## config.mk

```make
export PLATFORM = ihp-sg13g2
export DESIGN_NAME = gerador_menor_5
export DESIGN_NICKNAME = d
export VERILOG_FILES = /design/src/rtl/gerador_menor_5_pkg.sv /design/src/rtl/gerador_menor_5_contador_espera.sv /design/src/rtl/gerador_menor_5.sv
export SDC_FILE = /design/constraint.sdc
export NUM_CORES = 1
export LEC_CHECK = 0
export BUFFER_PORTS_ARGS = -buffer_cell sg13g2_buf_2
export CORE_MARGIN = 25
export CORE_UTILIZATION = 55
export CTS_CLUSTER_DIAMETER = 100
export CTS_CLUSTER_SIZE = 6
export DETAILED_ROUTE_END_ITERATION = 12
export HOLD_SLACK_MARGIN = 0.1
export PLACE_DENSITY = 0.81
export SETUP_SLACK_MARGIN = 0.05
export SYNTH_ARGS = -nofsm -noshare
export SYNTH_HDL_FRONTEND = slang
export SYNTH_HIERARCHICAL = 1
export SYNTH_SLANG_ARGS = --single-unit
```

## constraint.sdc

```tcl
create_clock -name clock -period 1.7 [get_ports clock]
set_input_delay 0.255 -clock clock [delete_from_list [all_inputs] [get_ports clock]]
set_output_delay 0.255 -clock clock [all_outputs]
set_load 0.005 [all_outputs]
```

## src/rtl/gerador_menor_5_pkg.sv

```systemverilog
// Shared definitions for the gerador_menor_5 comparator sweep source:
// state encoding, widths and the default handshake timeout.
package gerador_menor_5_pkg;

  typedef enum logic [1:0] {
    ST_IDLE = 2'd0,
    ST_EMIT = 2'd1,
    ST_DONE = 2'd2
  } estado_t;

  localparam int VAL_W           = 4;
  localparam int CNT_W           = 5;
  localparam int WAIT_W          = 8;
  localparam int TIMEOUT_DEFAULT = 8;

  // Sweep values wrap 15 -> 0 through the natural 4-bit overflow.
  function automatic logic [VAL_W-1:0] next_val(input logic [VAL_W-1:0] v);
    return v + VAL_W'(1);
  endfunction

endpackage

```

## src/rtl/gerador_menor_5_contador_espera.sv

```systemverilog
// TIMEOUT-bounded wait counter: counts stalled handshake cycles and flags
// expirou once the final permitted stall cycle has been reached.
module contador_espera
  import gerador_menor_5_pkg::*;
#(
  parameter int TIMEOUT = TIMEOUT_DEFAULT
) (
  input  logic clk_i,
  input  logic rst_ni,
  input  logic clear_i,
  input  logic enable_i,
  output logic expirou_o
);

  logic [WAIT_W-1:0] espera_q;
  logic [WAIT_W-1:0] espera_d;

  // Saturates at TIMEOUT-1; the owner aborts on that cycle, so it never wraps.
  always_comb begin
    espera_d = espera_q;
    if (clear_i) begin
      espera_d = '0;
    end else if (enable_i && !expirou_o) begin
      espera_d = espera_q + WAIT_W'(1);
    end
  end

  always_ff @(posedge clk_i or negedge rst_ni) begin
    if (!rst_ni) begin
      espera_q <= '0;
    end else begin
      espera_q <= espera_d;
    end
  end

  assign expirou_o = (espera_q == WAIT_W'(TIMEOUT - 1));

endmodule

```

## src/rtl/gerador_menor_5.sv

```systemverilog
// Sweep source for a 4-bit threshold comparator: emits inicio..fim (mod 16)
// on a valid/ready interface and counts how many values returned s_in=1.
module gerador_menor_5
  import gerador_menor_5_pkg::*;
#(
  parameter int TIMEOUT = TIMEOUT_DEFAULT
) (
  input  logic             clock,
  input  logic             reset,
  input  logic             start,
  input  logic [VAL_W-1:0] inicio,
  input  logic [VAL_W-1:0] fim,
  output logic             a,
  output logic             b,
  output logic             c,
  output logic             d,
  output logic             valid,
  input  logic             ready,
  input  logic             s_in,
  output logic             busy,
  output logic             done,
  output logic             erro,
  output logic [CNT_W-1:0] contagem,
  output logic [1:0]       estado_dbg
);

  // Handshake: a value transfers on every rising clock edge where valid and
  // ready are both high; {a,b,c,d} stays constant while valid waits for ready.

  estado_t          state_q, state_d;
  logic [VAL_W-1:0] cur_q, cur_d;
  logic [VAL_W-1:0] fim_q, fim_d;
  logic [CNT_W-1:0] contagem_q, contagem_d;
  logic             erro_q, erro_d;
  logic             armed_q;
  logic             clear_wait;
  logic             en_wait;
  logic             expirou;

  contador_espera #(
    .TIMEOUT (TIMEOUT)
  ) u_espera (
    .clk_i     (clock),
    .rst_ni    (reset),
    .clear_i   (clear_wait),
    .enable_i  (en_wait),
    .expirou_o (expirou)
  );

  always_comb begin
    state_d    = state_q;
    cur_d      = cur_q;
    fim_d      = fim_q;
    contagem_d = contagem_q;
    erro_d     = erro_q;
    clear_wait = 1'b0;
    en_wait    = 1'b0;
    case (state_q)
      ST_IDLE: begin
        // armed_q blocks a start that coincides with the reset-release edge.
        if (start && armed_q) begin
          cur_d      = inicio;
          fim_d      = fim;
          contagem_d = '0;
          erro_d     = 1'b0;
          clear_wait = 1'b1;
          state_d    = ST_EMIT;
        end
      end
      ST_EMIT: begin
        if (ready) begin
          contagem_d = contagem_q + CNT_W'(s_in);
          clear_wait = 1'b1;
          if (cur_q == fim_q) begin
            state_d = ST_DONE;
          end else begin
            cur_d = next_val(cur_q);
          end
        end else if (expirou) begin
          erro_d     = 1'b1;
          clear_wait = 1'b1;
          state_d    = ST_DONE;
        end else begin
          en_wait = 1'b1;
        end
      end
      ST_DONE: begin
        state_d = ST_IDLE;
      end
      default: begin
        state_d = ST_IDLE;
      end
    endcase
  end

  always_ff @(posedge clock or negedge reset) begin
    if (!reset) begin
      state_q    <= ST_IDLE;
      cur_q      <= '0;
      fim_q      <= '0;
      contagem_q <= '0;
      erro_q     <= 1'b0;
      armed_q    <= 1'b0;
    end else begin
      state_q    <= state_d;
      cur_q      <= cur_d;
      fim_q      <= fim_d;
      contagem_q <= contagem_d;
      erro_q     <= erro_d;
      armed_q    <= 1'b1;
    end
  end

  assign {a, b, c, d} = cur_q;
  assign valid        = (state_q == ST_EMIT);
  assign busy         = (state_q == ST_EMIT);
  assign done         = (state_q == ST_DONE);
  assign erro         = erro_q;
  assign contagem     = contagem_q;
  assign estado_dbg   = state_q;

endmodule
```

# Yosys cells after proc, flatten, opt, wreduce, memory -nomap -nowiden

Index checks and enable logic that the tools add are counted.

Bits in registers: 25
Latch bits: 0
Memory bits (writable): 0
ROM bits: 0
Output and inout port bits: 15
Memories kept: 0

Add/subtract/negate cells: 3
$mul: 0
Div/mod/pow operators: 0
Order comparisons: 0
Equality and inequality tests: 11
Shift-type cells: 0
Mux-type cells: 25
Bitwise operators: 0
Reduce and logical (&&, ||, !) cells: 11

Operators with widths:

| kind                  | number |
|---|---|
| $mux W8               | 2 |
| $mux W4               | 3 |
| $mux W5               | 2 |
| $pmux W5 S2           | 1 |
| $mux W1               | 9 |
| $add A8 B1 Y8 const B | 1 |
| $eq A8 B3 Y1 const B  | 1 |
| $mux W2               | 4 |
| $ne A2 B2 Y1 const B  | 4 |
| $pmux W4 S2           | 1 |
| $reduce_and A4 Y1     | 2 |
| $ne A3 B2 Y1 const B  | 2 |
| $reduce_and A3 Y1     | 2 |
| $add A5 B1 Y5         | 1 |
| $add A4 B1 Y4 const B | 1 |
| $eq A4 B4 Y1          | 1 |
| $pmux W1 S2           | 2 |
| $pmux W2 S2           | 1 |
| $reduce_bool A2 Y1    | 2 |
| $eq A2 B1 Y1 const B  | 1 |
| $eq A2 B2 Y1 const B  | 1 |
| $logic_and A1 B1 Y1   | 2 |
| $logic_not A2 Y1      | 1 |
| $ne A2 B1 Y1 const B  | 1 |
| other kinds (2)       | 2 |

# Longest topological paths before layout

Gate-level depths: netlist of run 1.

Word-level depth: 7
Gate-level depth with buffers: 7

# Modules after synthesis

Netlist of run 1, hierarchy kept.

Modules (own cells, without submodules):

| module          | times used | cells each | area an instance (sq um) | seq. area each (sq um) |
|---|---|---|---|---|
| gerador_menor_5 | 1          | 99         | 1665.5                   | 832.8 |
| contador_espera | 1          | 45         | 753.0                    | 391.9 |

# Worst setup path after synthesis of run 1

Ideal clock, no wire load.

Kind: register to register
From: register u_espera.espera_q[4]
To: register u_espera.espera_q[6]
Library setup time: 0.129 ns
Data arrival time: 1.085 ns
Path slack: 0.486 ns
Cell stages (with the launch flop): 8
Buffers on the path: 1
Clock period less this slack: 1.214 ns
Cell sequence: dfrbpq_1 > nor4_1 > and4_1 > nor3_1 > nand4_1 > buf_4 > or3_1 > a21oi_1

Word-level cells in the longest chain between the ends: 6
Elaborated cells on any way between the ends: 13

RTL lines:

| element                             | RTL line                              | RTL |
|---|---|---|
| start, declared                     | gerador_menor_5_contador_espera.sv:15 | `logic [WAIT_W-1:0] espera_q;` |
| start signal, assigned              | gerador_menor_5_contador_espera.sv:32 | `espera_q <= espera_d;` |
| $eq A8 B3 Y1                        | gerador_menor_5_contador_espera.sv:36 | `assign expirou_o = (espera_q == WAIT_W'(TIMEOUT - 1));` |
| named net expirou                   | gerador_menor_5.sv:38                 | `logic expirou;` |
| $mux W1                             | gerador_menor_5.sv:79                 | `end else if (expirou) begin` |
| $mux W1                             | gerador_menor_5.sv:71                 | `if (ready) begin` |
| $mux W1                             | gerador_menor_5.sv:58                 | `case (state_q)` |
| named net en_wait                   | gerador_menor_5.sv:37                 | `logic en_wait;` |
| $logic_and A1 B1 Y1                 | gerador_menor_5_contador_espera.sv:23 | `end else if (enable_i && !expirou_o) begin` |
| $reduce_bool A2 Y1 (no source line) | n/a                                   |  |

The timed path passes the listed nets, and every way through them passes these cells. The select of a mux whose other input is x is not followed.
A chain may end at the register's enable or synchronous reset.

# Worst setup path in the final report of run 1

From: register u_espera.espera_q[3]
To: register u_espera.espera_q[5]

Same word-level chain as after synthesis.

==> summary.txt, run 1 <==
Post-layout worst setup margin: 0.304 ns
Max Fanout on Critical Path: 7
Tmin final: 1.40 ns
Critical path launch point type: flip-flop
Top cells by area, synth: dfrbpq_1 51%, a21oi_1 4.5%, nor2_1 4.2%
Inst Count DP: 175
DR WL/cell: 25.2 um
Post-CTS Setup Bufs: 0
Vias in the first global route: 1,174
Final Max Slew Viols: 0
Clock Path Buffers: 2
CP cell instances: nor4_1 > and4_1 > nor3_2 > nand4_1 > buf_1 > or3_1 > a21oi_1
GPL Wtd Cong: 0.500
Reg clk slew, reported paths: 0.08 ns
Core ar.: 4230 um^2
Non-Filler Instances: 183
WP data arrival: 1.47 ns
Antenna viol nets, final: 0
Die area: 13,500 um^2
Setup TNS Final: 0 ns
Worst-margin pin slew: 0.242 ns
Cell accounting for the most synthesized area: dfrbpq_1
Register area share after synthesis: 50.6%
Tap Cells: 0
Total wire length: 4600 um
Metal3 wire length: 1780 um
Worst-Skew Late Latency: 0.21 ns
Max-fanout violation count: 0
Ys Warns: 4
Pwr Density: 671 nW/um^2
Period utilization: 82.1%
WP buf/inv: 1
Post-Syn Instances: 144
Fmax: 716 MHz
ANT cells: 0
Detail-routed via count per cell: 6.38
Initial core utilization: 57.2%
# clock sinks: 25
CTS Hold Bufs: 0
Worst Skew: 0.00854 ns
Detailed Routing Iterations Pass 1: 4
CTS tree: done
Yosys reg bits: 25
Total Power: 1.84 mW
Global-route total usage across every layer: 4.92%
Syn Nets: 157
Max_cap viols: 0
Largest net degree at the start of global routing: 9
IO Pins: 28
Static leakage: 106 nW
CP endpoint kind: flip-flop
Max VDD drop: 4620 uV
Root buf cell: buf_2
Post-CTS Resized: 0
DR vias: 1,168
H-tree depth: 2
Slew margin rel.: 90.3%
# rows: 17
Most frequent cells after synthesis: 25 x dfrbpq_1, 14 x nor2_1, 12 x a21oi_1, 10 x o21ai_1
Worst EP required: 1.78 ns
Drt drc: 0
Worst hold path class: primary input to flip-flop
DRT iter0 DRCs: 152
Grt ovf: 0
Wire length on Metal2: 2610 um
Top-area cell type share of the netlist area: 50.6%
Most frequent cell after synthesis: dfrbpq_1
CTS buffer count: 5
Die H: 116 um
Primary FF master, synth: dfrbpq_1
PortBufs: 27
Fillers: 216
Unique masters post-synth: 30
Max stage delay on crit path: 0.26 ns
Mapped Area: 2420 um^2
Final #Nets: 195
Post-layout util: 64.7%
Setup WS pre-CTS: 0.225 ns
Final HPWL DP: 3760 um
Metal4 wire length: 215 um
Die width: 116 um
Syn avg cell area: 16.8 um^2
Crit-path leading delay family: simple AND/OR/NAND/NOR gates
CP Class: flip-flop to flip-flop
Worst path slowest cell: dfrbpq_1
Status: finished clean
Proportion of layout cells with a drive suffix above 1: 19.7%
Final Hold Viols: 0
Global-route wire length before repair: 7450 um
Final Setup Violations: 0
Unrepaired setup endpoints after global routing: false
Area added between synthesis and finish: 13.1%
Antenna violations before repair: 0
through the flow:
stage	cell area [um^2]	hold slack [ns]
global route	2740	0.207
global placement	2670	0.278
CTS	2730	0.224
detailed placement	2670	0.280
finish	2740	0.233
floorplan	2420	0.269
layout make-up:
| type | count | area [um^2] | share of cell area [%] |
|---|---|---|---|
| inverter | 10 | 56.2 | 2.06 |
| sequential | 25 | 1220 | 44.8 |
| tie | 1 | 7.26 | 0.265 |
| clock inverter | 3 | 16.3 | 0.597 |
| multi-input combinational | 103 | 1080 | 39.3 |
| clock buffer | 5 | 45.4 | 1.66 |
| timing repair buffer | 36 | 310 | 11.3 |
sequential cells by signal (all words and copies together), names as in the netlist:
name	cells
fim_q	4
contagem	5
armed_q	1
estado_dbg	2
u_espera/espera_q	8
cur_q	4
erro	1
worst register-to-register path: stages, from the launching register on:
cell and delay [ns]:
dfrbpq_1 0.26, nor4_1 0.10, and4_1 0.13, nor3_2 0.16, nand4_1 0.21, buf_1 0.16, or3_1 0.16, a21oi_1 0.08
cells in the final DEF (no fill, tap or decap), types with 6 or more instances in the layout:
cell,synthesis,final
buf_2,1,32
dfrbpq_1,25,25
nor2_1,14,14
inv_1,9,12
a21oi_1,12,12
o21ai_1,10,10
nand2_1,9,9
buf_1,2,9
xnor2_1,7,7
nand4_1,6,6
path summary, 6_finish.rpt:
| kind | start | to | slack [ns] | cells past startpoint |
|---|---|---|---|---|
| worst max-delay path | u_espera/espera_q[3] | u_espera/espera_q[5] | 0.30 | 7 |
| worst min-delay path | inicio[1] | cur_q[1] | 0.23 | 3 |
| worst max register to register | u_espera/espera_q[3] | u_espera/espera_q[5] | 0.30 | 7 |
| worst min register to register | erro | erro | 0.30 | 2 |
| max in group asynchronous | reset | contagem[1] | 1.16 | 2 |
| min in group asynchronous | reset | u_espera/espera_q[3] | 0.24 | 1 |
power breakdown:
group / total, mW / internal [mW] / switching (mW)
registers: 1.12 / 1.02 / 0.103
clock network: 0.190 / 0.0645 / 0.125
logic: 0.525 / 0.243 / 0.282
total: 1.84 / 1.33 / 0.510
cells by family (layout without fill, tap and decap cells):
| group | count (synthesis) | after routing | synth area share (%) |
|---|---|---|---|
| other | 1 | 1 | 0.300 |
| buffers and inverters | 15 | 54 | 4.88 |
| muxes | 5 | 5 | 3.75 |
| DFF | 25 | 25 | 50.6 |
| and+or+nand+nor | 62 | 62 | 24.2 |
| AOI/OAI and AO/OA | 28 | 28 | 11.5 |
| xor gates and xnor gates | 8 | 8 | 4.80 |
routing by layer:
| layer | global-route usage, % | share of wire [%] | vias to the layer above |
|---|---|---|---|
| Metal5 | 0 | 0 | - |
| Metal4 | 0 | 4.7 | 0 |
| Metal3 | 6.71 | 39 | 47 |
| Metal2 | 13.8 | 57 | 520 |
| Metal1 | - | - | 601 |
No activity file was read; power rests on OpenSTA's default activity.
==> inputs of run 2 (changes only) <==
Clock period 1.7 ns to 1.3 ns, I/O delays scaled along.
==> summary.txt, run 2 (synthesized netlist as in run 1, its figures left out) <==
H-tree depth: 2 (unchanged)
Worst-Skew Late Latency: 0.21 ns (about the same)
Stages on worst setup path: 8 (was 7)
GPL Wtd Cong: 0.517 (was 0.500)
CTS tree: done (unchanged)
Final Hold Viols: 0 (unchanged)
Max stage delay on crit path: 0.21 ns (was 0.26 ns)
Area added between synthesis and finish: 20.3% (was 13.1%)
Clock Path Buffers: 2 (unchanged)
Proportion of layout cells with a drive suffix above 1: 24.9% (was 19.7%)
Final #Nets: 213 (was 195)
Worst Skew: 0.00991 ns (was 0.00854 ns)
Die width: 116 um (unchanged)
Reg2reg start: u_espera/espera_q[2] (was u_espera/espera_q[3])
Final Setup Violations: 0 (unchanged)
Crit-path leading delay family: simple AND/OR/NAND/NOR gates (unchanged)
Fmax: 821 MHz (was 716 MHz)
CP endpoint kind: flip-flop (unchanged)
Detail-routed via count per cell: 6.53 (was 6.38)
Die area: 13,500 um^2 (unchanged)
WP buf/inv: 2 (was 1)
WP data arrival: 1.30 ns (was 1.47 ns)
Worst flop-to-flop path endpoint: u_espera/espera_q[5] (unchanged)
PortBufs: 27 (unchanged)
Worst path slowest cell: dfrbpq_2 (was dfrbpq_1)
Final HPWL DP: 3780 um (was 3760 um)
ANT cells: 0 (unchanged)
Slew margin rel.: 90.7% (was 90.3%)
Period utilization: 93.7% (was 82.1%)
Design area: 2910 um^2 (was 2740 um^2)
Fillers: 210 (was 216)
Worst hold path class: primary input to flip-flop (unchanged)
Reg2reg setup slack: 0.08 ns (was 0.30 ns)
Inst Count DP: 181 (was 175)
Sequential share of power: 60.0% (was 61.1%)
Critical path launch point type: flip-flop (unchanged)
Tap Cells: 0 (unchanged)
Commonest cells after routing, fill and taps aside: 37 x buf_2, 22 x buf_1, 20 x dfrbpq_1, 14 x nor2_1, 12 x inv_1 (was 32 x buf_2, 25 x dfrbpq_1, 14 x nor2_1, 12 x inv_1, 12 x a21oi_1)
Critical path launch point: u_espera/espera_q[2] (was u_espera/espera_q[3])
Reg clk slew, reported paths: 0.08 ns (about the same)
Non-Filler Instances: 201 (was 183)
Vias in the first global route: 1,215 (was 1,174)
# rows: 17 (unchanged)
Root buf cell: buf_2 (unchanged)
Switch Pwr: 0.692 mW (was 0.510 mW)
Clock Power Share: 10.2% (was 10.3%)
Drt drc: 0 (unchanged)
CP cell instances: nor2b_2 > and4_1 > nor3_2 > nand4_1 > buf_2 > buf_1 > or3_1 > a21oi_1 (was nor4_1 > and4_1 > nor3_2 > nand4_1 > buf_1 > or3_1 > a21oi_1)
Antenna violations before repair: 0 (unchanged)
DRT iter0 DRCs: 165 (was 152)
R2r worst-path depth: 8 (was 7)
Post-layout worst setup margin: 0.0817 ns (was 0.304 ns)
Max-fanout violation count: 0 (unchanged)
Worst-margin pin slew: 0.233 ns (was 0.242 ns)
Pwr Density: 844 nW/um^2 (was 671 nW/um^2)
Setup TNS Final: 0 ns (unchanged)
Max_cap viols: 0 (unchanged)
Largest net degree at the start of global routing: 9 (unchanged)
Antenna viol nets, final: 0 (unchanged)
Static leakage: 97.7 nW (was 106 nW)
Initial core utilization: 57.2% (unchanged)
Die H: 116 um (unchanged)
Setup WS pre-CTS: 0.0262 ns (was 0.225 ns)
Internal power: 1.76 mW (was 1.33 mW)
Total wire length: 5210 um (was 4600 um)
CTS buffer count: 5 (unchanged)
Commonest non-fill, non-tap cell in the layout: buf_2 (unchanged)
DR WL/cell: 25.9 um (was 25.2 um)
Max Fanout on Critical Path: 5 (was 7)
Worst EP required: 1.38 ns (was 1.78 ns)
Placement Cell Area: 2710 um^2 (was 2670 um^2)
CP Class: flip-flop to flip-flop (unchanged)
CP Capture Point: u_espera/espera_q[5] (unchanged)
Comb power frac: 29.7% (was 28.6%)
# clock sinks: 25 (unchanged)
Hold Worst Slack: 0.176 ns (was 0.233 ns)
Detailed Routing Iterations Pass 1: 4 (unchanged)
Tmin final: 1.22 ns (was 1.40 ns)
Max VDD drop: 6070 uV (was 4620 uV)
CTS Hold Bufs: 0 (unchanged)
Unrepaired setup endpoints after global routing: true (was false)
DR vias: 1,312 (was 1,168)
Status: finished clean (unchanged)
Switching Share: 28.2% (was 27.8%)
Largest Register: u_espera/espera_q (unchanged)
Grt ovf: 0 (unchanged)
Final Max Slew Viols: 0 (unchanged)
Max FFs per register: 8 (unchanged)
IO Pins: 28 (unchanged)
Core ar.: 4230 um^2 (unchanged)
Global-route total usage across every layer: 5.06% (was 4.92%)
Global-route wire length before repair: 7910 um (was 7450 um)
run 2: worst min path at each step:
stage | startpoint | to | slack, ns | cells after the start
final | fim[2] | fim_q[2] | 0.18 | 2
after global routing | fim[0] | fim_q[0] | 0.17 | 2
after CTS | fim[2] | fim_q[2] | 0.18 | 2
after detailed placement | erro | erro | 0.28 | 2
after global placement | erro | erro | 0.27 | 2
after floorplan | erro | erro | 0.27 | 2
run 2: layer usage:
metal / routed length, um / global-route usage [%]
Metal2: 2910 / 13.9
Metal3: 1910 / 6.86
Metal4: 389 / 0.406
Metal5: 0 / 0
run 2: area by class of cell:
| cell class | count | area, um^2 | share of cell area [%] |
|---|---|---|---|
| inverter | 10 | 56.2 | 1.93 |
| timing repair buffer | 54 | 450 | 15.5 |
| clock inverter | 3 | 16.3 | 0.561 |
| multi-input combinational | 103 | 1100 | 37.8 |
| sequential | 25 | 1230 | 42.4 |
| tie | 1 | 7.26 | 0.250 |
| clock buffer | 5 | 45.4 | 1.56 |
run 2: through the flow:
step           util (%)  power (mW)
2_1_floorplan         -        1.90
3_3_place_gp       64.1        2.16
3_5_place_dp       64.1        2.19
4_1_cts            66.4        2.43
5_1_grt            68.8        2.59
6_report           68.8        2.46
run 2: what timing repair did:
action / in CTS / in global routing
gates resized for setup: 3 / 12
setup endpoints to repair: 4 / 11
setup buffers: 3 / 9
gates cloned: 0 / 0
pin swaps: 1 / 6
endpoints found under the hold margin: 0 / 0
run 2: power by group through the flow:
stage	combinational, mW	sequential [mW]	clock [mW]
finish	0.731	1.47	0.251
global route	0.818	1.49	0.284
CTS	0.707	1.47	0.253
detailed placement	0.698	1.50	0
global placement	0.675	1.48	0
floorplan	0.441	1.46	0
run 2: worst register-to-register path, delay by kind of cell (launching register included):
| kind | cells | stage delay, ns |
|---|---|---|
| DFF | 1 | 0.21 |
| buffers and inverters | 2 | 0.20 |
| AOI/OAI and AO/OA | 1 | 0.08 |
| and+or+nand+nor | 5 | 0.61 |
==> inputs of run 3 (changes only) <==
Settings changed: CORE_UTILIZATION 55 to 40, PLACE_DENSITY 0.81 to unset, PLACE_DENSITY_LB_ADDON set to 0.25.
==> summary.txt, run 3 (synthesized netlist as in run 1, its figures left out) <==
Status: finished clean (unchanged)
Worst-Skew Late Latency: 0.19 ns (was 0.21 ns)
Drt drc: 0 (unchanged)
Tmin final: 1.17 ns (was 1.22 ns)
Reg clk slew, reported paths: 0.05 ns (was 0.08 ns)
H-tree depth: 2 (unchanged)
Switching Share: 27.3% (was 28.2%)
Detailed Routing Iterations Pass 1: 4 (unchanged)
Global-route total usage across every layer: 4.20% (was 5.06%)
Grt ovf: 0 (unchanged)
Vias in the first global route: 1,154 (was 1,215)
Worst-margin pin slew: 0.233 ns (about the same)
CP cell instances: nor2b_1 > and4_1 > nor3_2 > nand4_1 > buf_2 > or3_1 > a21oi_1 (was nor2b_2 > and4_1 > nor3_2 > nand4_1 > buf_2 > buf_1 > or3_1 > a21oi_1)
PortBufs: 27 (unchanged)
Die area: 16,300 um^2 (was 13,500 um^2)
Largest net degree at the start of global routing: 9 (unchanged)
Static leakage: 196 nW (was 97.7 nW)
# clock sinks: 25 (unchanged)
Comb power frac: 29.1% (was 29.7%)
Unrepaired setup endpoints after global routing: true (unchanged)
DR vias: 1,181 (was 1,312)
Max-fanout violation count: 0 (unchanged)
Fillers: 365 (was 210)
Pwr Density: 877 nW/um^2 (was 844 nW/um^2)
Worst Skew: 0.00298 ns (was 0.00991 ns)
Initial core utilization: 41.4% (was 57.2%)
Worst path slowest cell: dfrbpq_1 (was dfrbpq_2)
Critical path launch point type: flip-flop (unchanged)
# rows: 20 (was 17)
Die width: 128 um (was 116 um)
Clock Path Buffers: 2 (unchanged)
ANT cells: 0 (unchanged)
Largest Register: u_espera/espera_q (unchanged)
WP data arrival: 1.24 ns (was 1.30 ns)
CP Class: flip-flop to flip-flop (unchanged)
GPL Wtd Cong: 0.485 (was 0.517)
Worst hold path class: primary input to flip-flop (unchanged)
Area of the multi-input gates: 1090 um^2 (was 1100 um^2)
Antenna viol nets, final: 0 (unchanged)
Placement Cell Area: 2740 um^2 (was 2710 um^2)
Antenna violations before repair: 0 (unchanged)
DRT iter0 DRCs: 67 (was 165)
Total wire length: 4780 um (was 5210 um)
Final HPWL DP: 3800 um (was 3780 um)
IO Pins: 28 (unchanged)
Final Max Slew Viols: 0 (unchanged)
Max Fanout on Critical Path: 8 (was 5)
Final #Nets: 206 (was 213)
Commonest cells after routing, fill and taps aside: 29 x buf_2, 25 x dfrbpq_1, 18 x buf_1, 14 x nor2_1 (was 37 x buf_2, 22 x buf_1, 20 x dfrbpq_1, 14 x nor2_1, 12 x inv_1)
Max FFs per register: 8 (unchanged)
Core ar.: 5840 um^2 (was 4230 um^2)
Max VDD drop: 19,800 uV (was 6070 uV)
Worst EP required: 1.36 ns (was 1.38 ns)
Period utilization: 90.3% (was 93.7%)
Clock Power Share: 12.6% (was 10.2%)
CTS tree: done (unchanged)
Slew margin rel.: 90.7% (about the same)
Final Hold Viols: 0 (unchanged)
Register Area: 1220 um^2 (was 1230 um^2)
Final Setup Violations: 0 (unchanged)
Switch Pwr: 0.686 mW (was 0.692 mW)
Design area: 2860 um^2 (was 2910 um^2)
DR WL/cell: 24.6 um (was 25.9 um)
Max stage delay on crit path: 0.21 ns (about the same)
Root buf cell: buf_4 (was buf_2)
Fmax: 852 MHz (was 821 MHz)
CP endpoint kind: flip-flop (unchanged)
Global-route wire length before repair: 7550 um (was 7910 um)
Max_cap viols: 0 (unchanged)
Commonest non-fill, non-tap cell in the layout: buf_2 (unchanged)
Detail-routed via count per cell: 6.09 (was 6.53)
Tap Cells: 0 (unchanged)
Sequential share of power: 58.3% (was 60.0%)
Area added between synthesis and finish: 18.3% (was 20.3%)
Internal power: 1.82 mW (was 1.76 mW)
Proportion of layout cells with a drive suffix above 1: 20.6% (was 24.9%)
Die H: 128 um (was 116 um)
CTS buffer count: 5 (unchanged)
Setup TNS Final: 0 ns (unchanged)
==> run 3: worst paths after layout <==
check	startpoint	to	slack, ns	cells after the start
min reg2reg	erro	erro	0.30	2
min in group asynchronous	reset	contagem[0]	0.21	1
max in group asynchronous	reset	fim_q[3]	0.79	2
max reg2reg	u_espera/espera_q[7]	u_espera/espera_q[5]	0.13	7
max	u_espera/espera_q[7]	u_espera/espera_q[5]	0.13	7
min	inicio[1]	cur_q[1]	0.19	3
==> run 3: timing repair <==
action                     in CTS  in global routing
hold buffers                    0                  0
setup buffers                   0                  2
setup endpoints to repair       2                  7
pin swaps                       1                  1
gates resized for setup         0                  3
hold endpoints to repair        0                  0
==> run 3: power by group through the flow <==
stage,registers [mW],logic [mW],clock network [mW]
3_3_place_gp,1.47,0.704,0
4_1_cts,1.46,0.737,0.321
5_1_grt,1.49,0.823,0.351
6_report,1.46,0.730,0.317
3_5_place_dp,1.48,0.725,0
2_1_floorplan,1.46,0.441,0
==> run 3: routing by layer <==
layer | GRT usage, % | routed length, um
Metal2 | 11.7 | 2810
Metal3 | 5.80 | 1840
Metal4 | 0 | 125
Metal5 | 0 | 0
==> run 3: cell type report <==
class,count,area share [%]
Sequential cell,25,42.8
Clock inverter,3,0.571
Multi-Input combinational cell,103,38.1
Tie cell,1,0.254
Inverter,10,1.97
Clock buffer,5,2.54
Timing Repair Buffer,47,13.8
==> run 3: metrics by stage <==
stage | hold slack (ns) | std cells | util (%) | worst slack (ns) | total power, mW
6_report | 0.188 | 194 | 49.0 | 0.126 | 2.51
5_1_grt | 0.187 | 194 | 49.0 | 0.0343 | 2.66
4_1_cts | 0.180 | 192 | 48.4 | 0.0520 | 2.52
3_5_place_dp | 0.280 | 184 | 46.8 | 0.0558 | 2.20
3_3_place_gp | 0.276 | 184 | 46.8 | 0.100 | 2.17
2_1_floorplan | 0.269 | 144 | - | 0.0861 | 1.90
==> run 3: worst max-delay path: cells and delay by family, from the launching register on <==
| kind | cells | cell delay (ns) |
|---|---|---|
| AND/OR/NAND/NOR | 5 | 0.61 |
| flip-flops | 1 | 0.21 |
| buffers and inverters | 1 | 0.15 |
| AO/OA/AOI/OAI | 1 | 0.07 |
